--- src/rtl/fifo_pkt_pkg.sv ---
// Shared types and helpers for the length-prefixed byte packer.
package fifo_pkt_pkg;
  typedef enum logic [1:0] {IDLE, PAYLOAD, EMIT} state_t;

  localparam int PKT_LANES = 4;
  localparam int LANE_W    = $clog2(PKT_LANES);

  // Contiguous mask with the low lane_count bits set.
  function automatic logic [63:0] keep_mask(input int lane_count);
    logic [63:0] m;
    m = '0;
    for (int i = 0; i < 64; i++)
      if (i < lane_count) m[i] = 1'b1;
    return m;
  endfunction
endpackage

--- src/rtl/fifo_byte_packer_lane_assembler.sv ---
// Lane register file plus keep mask; one byte write or a full clear per cycle.
module lane_assembler
  import fifo_pkt_pkg::*;
#(
  parameter int DWIDTH = 8,
  parameter int LANES  = PKT_LANES,
  parameter int LW     = $clog2(LANES)
) (
  input  logic                          clk,
  input  logic                          reset,
  input  logic                          clr,
  input  logic                          wr_en,
  input  logic [LW-1:0]                 wr_lane,
  input  logic [DWIDTH-1:0]             wr_byte,
  output logic [LANES-1:0][DWIDTH-1:0]  data,
  output logic [LANES-1:0]              keep
);
  logic [63:0] next_mask;

  // Lanes fill in order, so keep is always lanes 0..wr_lane.
  assign next_mask = keep_mask(int'(wr_lane) + 1);

  for (genvar g = 0; g < LANES; g++) begin : g_lane
    always_ff @(posedge clk or posedge reset) begin
      if (reset)                                 data[g] <= '0;
      else if (clr)                              data[g] <= '0;
      else if (wr_en && wr_lane == LW'(g))       data[g] <= wr_byte;
    end
  end

  always_ff @(posedge clk or posedge reset) begin
    if (reset)      keep <= '0;
    else if (clr)   keep <= '0;
    else if (wr_en) keep <= next_mask[LANES-1:0];
  end
endmodule

--- src/rtl/fifo_byte_packer.sv ---
// Pops length-prefixed packets from a byte FIFO and emits LANES-byte words
// with keep/last on a valid/ready port.
module fifo_byte_packer
  import fifo_pkt_pkg::*;
#(
  parameter int DWIDTH = 8,
  parameter int LANES  = PKT_LANES,
  parameter int CNTW   = 16
) (
  input  logic                      clk,
  input  logic                      reset,
  input  logic [DWIDTH-1:0]         fifo_dout,
  input  logic                      fifo_rdy,
  output logic                      fifo_pop,
  output logic [DWIDTH*LANES-1:0]   word_data,
  output logic [LANES-1:0]          word_keep,
  output logic                      word_last,
  output logic                      word_valid,
  input  logic                      word_ready,
  output logic [CNTW-1:0]           pkt_cnt,
  output logic [CNTW-1:0]           zero_len_cnt,
  output logic                      busy
);
  localparam int LW = $clog2(LANES);

  state_t                        state;
  logic [DWIDTH-1:0]             remaining;
  logic [LW-1:0]                 lane;
  logic                          asm_clr, asm_wr, last_byte, lane_full, hs;
  logic [LANES-1:0][DWIDTH-1:0]  asm_data;

  assign fifo_pop  = fifo_rdy & (state == IDLE | state == PAYLOAD);
  assign hs        = (state == EMIT) & word_ready;
  assign asm_wr    = (state == PAYLOAD) & fifo_rdy;
  // Clear on a non-empty header and on every handshake (last or not).
  assign asm_clr   = ((state == IDLE) & fifo_rdy & (fifo_dout != '0)) | hs;
  assign last_byte = (remaining == DWIDTH'(1));
  assign lane_full = (lane == LW'(LANES - 1));
  assign busy      = (state != IDLE);
  assign word_data = asm_data;

  lane_assembler #(.DWIDTH(DWIDTH), .LANES(LANES), .LW(LW)) u_asm (
    .clk     (clk),
    .reset   (reset),
    .clr     (asm_clr),
    .wr_en   (asm_wr),
    .wr_lane (lane),
    .wr_byte (fifo_dout),
    .data    (asm_data),
    .keep    (word_keep)
  );

  always_ff @(posedge clk or posedge reset) begin
    if (reset) begin
      state        <= IDLE;
      remaining    <= '0;
      lane         <= '0;
      word_last    <= 1'b0;
      word_valid   <= 1'b0;
      pkt_cnt      <= '0;
      zero_len_cnt <= '0;
    end else begin
      case (state)
        IDLE: if (fifo_rdy) begin
          if (fifo_dout == '0) begin
            zero_len_cnt <= zero_len_cnt + 1'b1;
          end else begin
            remaining <= fifo_dout;
            lane      <= '0;
            state     <= PAYLOAD;
          end
        end
        PAYLOAD: if (fifo_rdy) begin
          remaining <= remaining - 1'b1;
          if (last_byte) word_last <= 1'b1;
          if (lane_full || last_byte) begin
            word_valid <= 1'b1;
            state      <= EMIT;
          end else begin
            lane <= lane + 1'b1;
          end
        end
        EMIT: if (word_ready) begin
          word_valid <= 1'b0;
          lane       <= '0;
          if (word_last) begin
            word_last <= 1'b0;
            pkt_cnt   <= pkt_cnt + 1'b1;
            state     <= IDLE;
          end else begin
            state <= PAYLOAD;
          end
        end
        default: state <= IDLE;
      endcase
    end
  end
endmodule

--- config.mk ---
export PLATFORM = ihp-sg13g2
export DESIGN_NAME = fifo_byte_packer
export DESIGN_NICKNAME = d
export VERILOG_FILES = /design/src/rtl/fifo_pkt_pkg.sv /design/src/rtl/fifo_byte_packer_lane_assembler.sv /design/src/rtl/fifo_byte_packer.sv
export SDC_FILE = /design/constraint.sdc
export NUM_CORES = 1
export LEC_CHECK = 0
export ABC_AREA = 1
export BUFFER_PORTS_ARGS = -buffer_cell sg13g2_buf_2
export CAP_MARGIN = 15
export CORE_MARGIN = 25
export CORE_UTILIZATION = 58
export DETAILED_ROUTE_END_ITERATION = 8
export GPL_TIMING_DRIVEN = 0
export PLACE_DENSITY_LB_ADDON = 0.25
export RECOVER_POWER = 50
export SYNTH_ARGS = -nofsm -noshare
export SYNTH_HDL_FRONTEND = slang
export SYNTH_SLANG_ARGS = --single-unit
--- constraint.sdc ---
create_clock -name clk -period 5 [get_ports clk]
set_clock_uncertainty 0.15 [all_clocks]
set_input_delay 0.5 -clock clk [delete_from_list [all_inputs] [get_ports clk]]
set_output_delay 0.5 -clock clk [all_outputs]
set_load 0.02 [all_outputs]
# After elaboration in Yosys (flattened, before gate mapping)
# Index checks and enable logic that the tools add are counted.
word_totals:
  reg_bits: 82
  latchBits: 0
  ramBits: 0
  mem_bits_ro: 0
  in_bits: 12
  output_inout_bits: 72
  wordCells: 104
  n_memories: 0
op_classes:
  add_sub_neg: 5
  multipliers: 0
  div: 0
  n_lt_le_gt_ge: 4
  eq_ne: 13
  shifts: 0
  mux: 38
  bitwise: 7
  n_reduce_logical: 25
ops:
  columns: ["operator", "count"]
  rows:
  - ["$mux W8", 11]
  - ["$lt A3 B32 Y1 const A", 2]
  - ["$add A16 B1 Y16 const B", 2]
  - ["$lt A1 B32 Y1 const A", 1]
  - ["$lt A2 B32 Y1 const A", 1]
  - ["$mux W2", 10]
  - ["$pmux W8 S2", 1]
  - ["$reduce_bool A2 Y1", 8]
  - ["$ne A2 B2 Y1 const B", 6]
  - ["$pmux W2 S3", 2]
  - ["$reduce_and A4 Y1", 3]
  - ["$mux W1", 10]
  - ["$eq A8 B1 Y1 const B", 1]
  - ["$logic_not A8 Y1", 1]
  - ["$mux W4", 2]
  - ["$reduce_bool A8 Y1", 1]
  - ["$sub A8 B1 Y8 const B", 1]
  - ["$eq A2 B2 Y1 const B", 3]
  - ["$reduce_and A3 Y1", 2]
  - ["$reduce_and A6 Y1", 1]
  - ["$and A1 B1 Y1", 5]
  - ["$reduce_and A5 Y1", 1]
  - ["$eq A2 B1 Y1 const B", 2]
  - ["$logic_and A1 B1 Y1", 4]
  - ["8 further kinds", 11]

# Longest topological paths before layout
depth:
  word_depth: 5
  ltp_mapped: 9
  ltp_nobuf: 9

# Modules after synthesis
# A second synthesis with hierarchy kept.
unflattened:
  hier_cells: 412
  hier_area_um2: 6883.8
modules_own_cells:
  columns: ["mod", "n_inst", "cells_per_inst", "area_each_um2", "seq_area_each_um2"]
  rows:
  - ["fifo_byte_packer", 1, 242, 3966.2, 2253.5]
  - ["lane_assembler", 1, 170, 2917.6, 1763.6]

# Worst setup path after synthesis
# OpenSTA, ideal clock, no wires.
synth_path:
  path_type: "input -> register"
  from: "input fifo_dout[6]"
  to: "register zero_len_cnt[15]"
  setup_time_ns: 0.124
  arrival_time_ns: 1.458
  t_required_ns: 4.726
  setup_slack_ns: 3.268
  cell_stages: 9
  n_path_buf: 0
  path_cell_list: "nor2_1 > nand2_2 > nor2_2 > nand2_2 > nor3_2 > nand3_1 > nor3_2 > nand3_1 > xnor2_1"
synth_via:
  elab_chain_cells: 2
synth_lines:
  columns: ["element", "line_no", "text"]
  rows:
  - ["from (decl)", "fifo_byte_packer.sv:12", "input logic [DWIDTH-1:0] fifo_dout,"]
  - ["$logic_not A8 Y1", "fifo_byte_packer.sv:65", "if (fifo_dout == '0) begin"]
  - ["$reduce_and A3 Y1 (no source line)", null, null]
  - ["to (signal assigned)", "fifo_byte_packer.sv:66", "zero_len_cnt <= zero_len_cnt + 1'b1;"]
  - ["to (decl)", "fifo_byte_packer.sv:21", "output logic [CNTW-1:0] zero_len_cnt,"]
# Every way passes these cells.
# A chain may end at the register's enable or synchronous reset.

# Final worst setup path
layout_path:
  from: "input fifo_dout[2]"
  to: "register zero_len_cnt[15]"
# Same word-level chain as after synthesis.

==> metrics.csv <==
metric,value,unit
status,finished with violations,
failing checks,max-fanout violations,
Post-CTS Resized,0,
DR pass1 iterations,4,
Crit Path Class,in2reg,
Tmin final,2.04,ns
Yosys top cell area share,60.9,%
hold_buf cts,0,
synth warn,1,
Unique masters post-synth,28,
HP Class,reg2reg,
Worst-path clk slew,0.03,ns
post-synthesis sequential area ratio,60.9,%
tap cells,0,
Clock Sinks,82,
max_slew headroom,77.9,%
DP Wirelength,10000,um
final worst path period share,40.8,%
antenna cell count,0,
worst endpoint required time,5.06,ns
final hold violations,0,
Compound-Gate Fraction of Synth Area,5.80,%
setup TNS,0,ns
Post-Syn Area,0.00660,mm2
pins over their fanout limit,1,
cts bufs inserted,17,
VDD IR-drop max,3.12,mV
largest net degree at the start of global routing,17,
Cells after Synth,337,
Rows,27,
crit path launch type,input pin,
Worst-Skew Late Latency,0.33,ns
Worst Path Max Fanout,5,
Yosys top cell by area,dfrbpq_1,
height of the die,157,um
vias in the first global route,2760,
PD cells,282,mW/mm2
die width,157,um
Critical Path AT,2.10,ns
# DRC,0,
filler cell count,486,
drt total wl,12500,um
total core area,0.0108,mm2
largest family of logic cells by synthesized area,simple AND/OR/NAND/NOR gates,
Bufs on Longest Clock Path,2,
CP max-delay cell,nand3_1,
area share of and/or/nand/nor cells after synthesis,15.6,%
most frequent cells in the layout,"dfrbpq_1 (82), buf_1 (53), inv_1 (51), buf_2 (51), nor2_1 (34)",
initial antenna violation count,0,
slowest cell delay on critical path,0.28,ns
CP cell instances,"buf_1, nor2_1, nand2_1, nor2_1, nand2_1, nor3_1, nand3_1, nor3_2, nand3_1, xnor2_1",
Final nets,469,
Area contributors post-synth,"dfrbpq_1 (61%), mux2_1 (8.8%), nor2_1 (3.5%), nand2_1 (3.3%), xnor2_1 (3.3%)",
starting density of the core,61.0,%
Syn Area/Cell,19.6,um2
die area,0.0245,mm2
wire per inst,26.7,um
Mapped Nets,349,
count of pins over their slew limit,0,
Layout area overhead,19.2,%
leakage power,234,nW
first-pass GRT wire length,19200,um
IO Pins,84,
worst hold start,zero_len_cnt[5],
DR iter-0 viols,148,
worst reg2reg path startpoint,state[0],
post-synthesis mux area share,8.80,%
Finish-stage setup viols,0,
RePlAce Congestion,0.520,
RSZ-0062 raised after global routing,no,
Via Count,2654,
"most common cell after layout, fill and taps aside",dfrbpq_1,
Post CTS Setup Buffer Count,0,
root buffer cell,buf_4,
Routed Antenna Nets,0,
CP startpoint,fifo_dout[2],
# port buffers,83,
Vias per Instance,5.66,
share of cells above drive strength 1,17.5,%
# H-tree levels,4,
Total GRT Usage,7.21,%
f_max,0.491,GHz
"FF+latch count, synth",82,
TritonCTS clock tree,built,
grt ovf,0,
Slew @ Worst Pin,0.555,ns
CP endpoint kind,register,
post-synthesis xor/xnor area fraction,5.28,%
Hold Slack,0.137,ns
Max Cap Viol,0,
[final cells by class]
type	instances	area (um2)	area share, %
sequential	82	4020	51.0
clock inverter	14	76.2	0.968
inverter	39	220	2.79
multi-input combinational	213	2320	29.5
clock buffer	17	392	4.98
timing repair buffer	101	824	10.5
buffer	3	23.6	0.300
[cell usage after synthesis (all sizes together)]
cell type	number
nand2b	3
inv	39
xor2	9
nand3b	1
nor3	11
and2	1
nor2	38
mux2	32
a21o	4
nor2b	10
o21ai	21
nor4	1
a21oi	12
buf	3
nand4	2
dfrbpq	82
nand3	12
and3	3
xnor2	15
nand2	35
a22oi	3
[worst paths after layout]
path / endpoint / slack [ns] / cells past startpoint
min in group asynchronous: u_asm.data[31] / 0.50 / 4
worst max-delay path: zero_len_cnt[15] / 2.96 / 10
max in group asynchronous: u_asm.data[15] / 3.66 / 6
worst min-delay path: zero_len_cnt[5] / 0.14 / 1
worst min register to register: zero_len_cnt[5] / 0.14 / 1
worst max register to register: u_asm.data[9] / 3.09 / 10
[logic make-up (layout without fill, tap and decap cells)]
| logic type | Yosys count | after routing |
|---|---|---|
| and+or+nand+nor | 117 | 117 |
| DFF | 82 | 82 |
| buffers and inverters | 42 | 174 |
| AOI/OAI and AO/OA | 40 | 40 |
| muxes | 32 | 32 |
| xor gates and xnor gates | 24 | 24 |
[where the power goes]
part / switching [mW] / internal [mW]
clock network: 0.173 / 0.249
logic: 0.320 / 0.238
registers: 0.0788 / 1.16
[critical path: cells and delay by family]
family / cells / cell delay, ns
xor+xnor: 1 / 0.13
buf+inv: 1 / 0.08
simple gates: 8 / 1.40
[registers in the layout, indices dropped and copies added (netlist names)]
signal / cells
zero_len_cnt: 16
remaining: 8
word_valid: 1
pkt_cnt: 16
word_last: 1
state: 2
u_asm.data: 32
u_asm.keep: 4
lane: 2
[per-stage QoR]
step	std cells	worst slack (ns)	util (%)	cell area, um2	power (mW)
3_5_place_dp	438	2.91	69.1	7480	1.84
5_1_grt	469	2.81	72.7	7870	2.33
2_1_floorplan	337	2.72	-	6600	1.61
3_3_place_gp	420	2.21	67.9	7350	1.81
6_report	469	2.96	72.7	7870	2.22
4_1_cts	469	3.07	73.5	7950	2.26
[metal layers]
metal	vias up	share of wire (%)	routed length, um	track usage [%]
Metal1	1425	-	-	-
Metal2	1195	57	7140	19.1
Metal3	34	42	5210	10.6
Metal4	0	1.5	182	0.0376
Metal5	-	0	0	0
(Power assumes the default switching activity.)
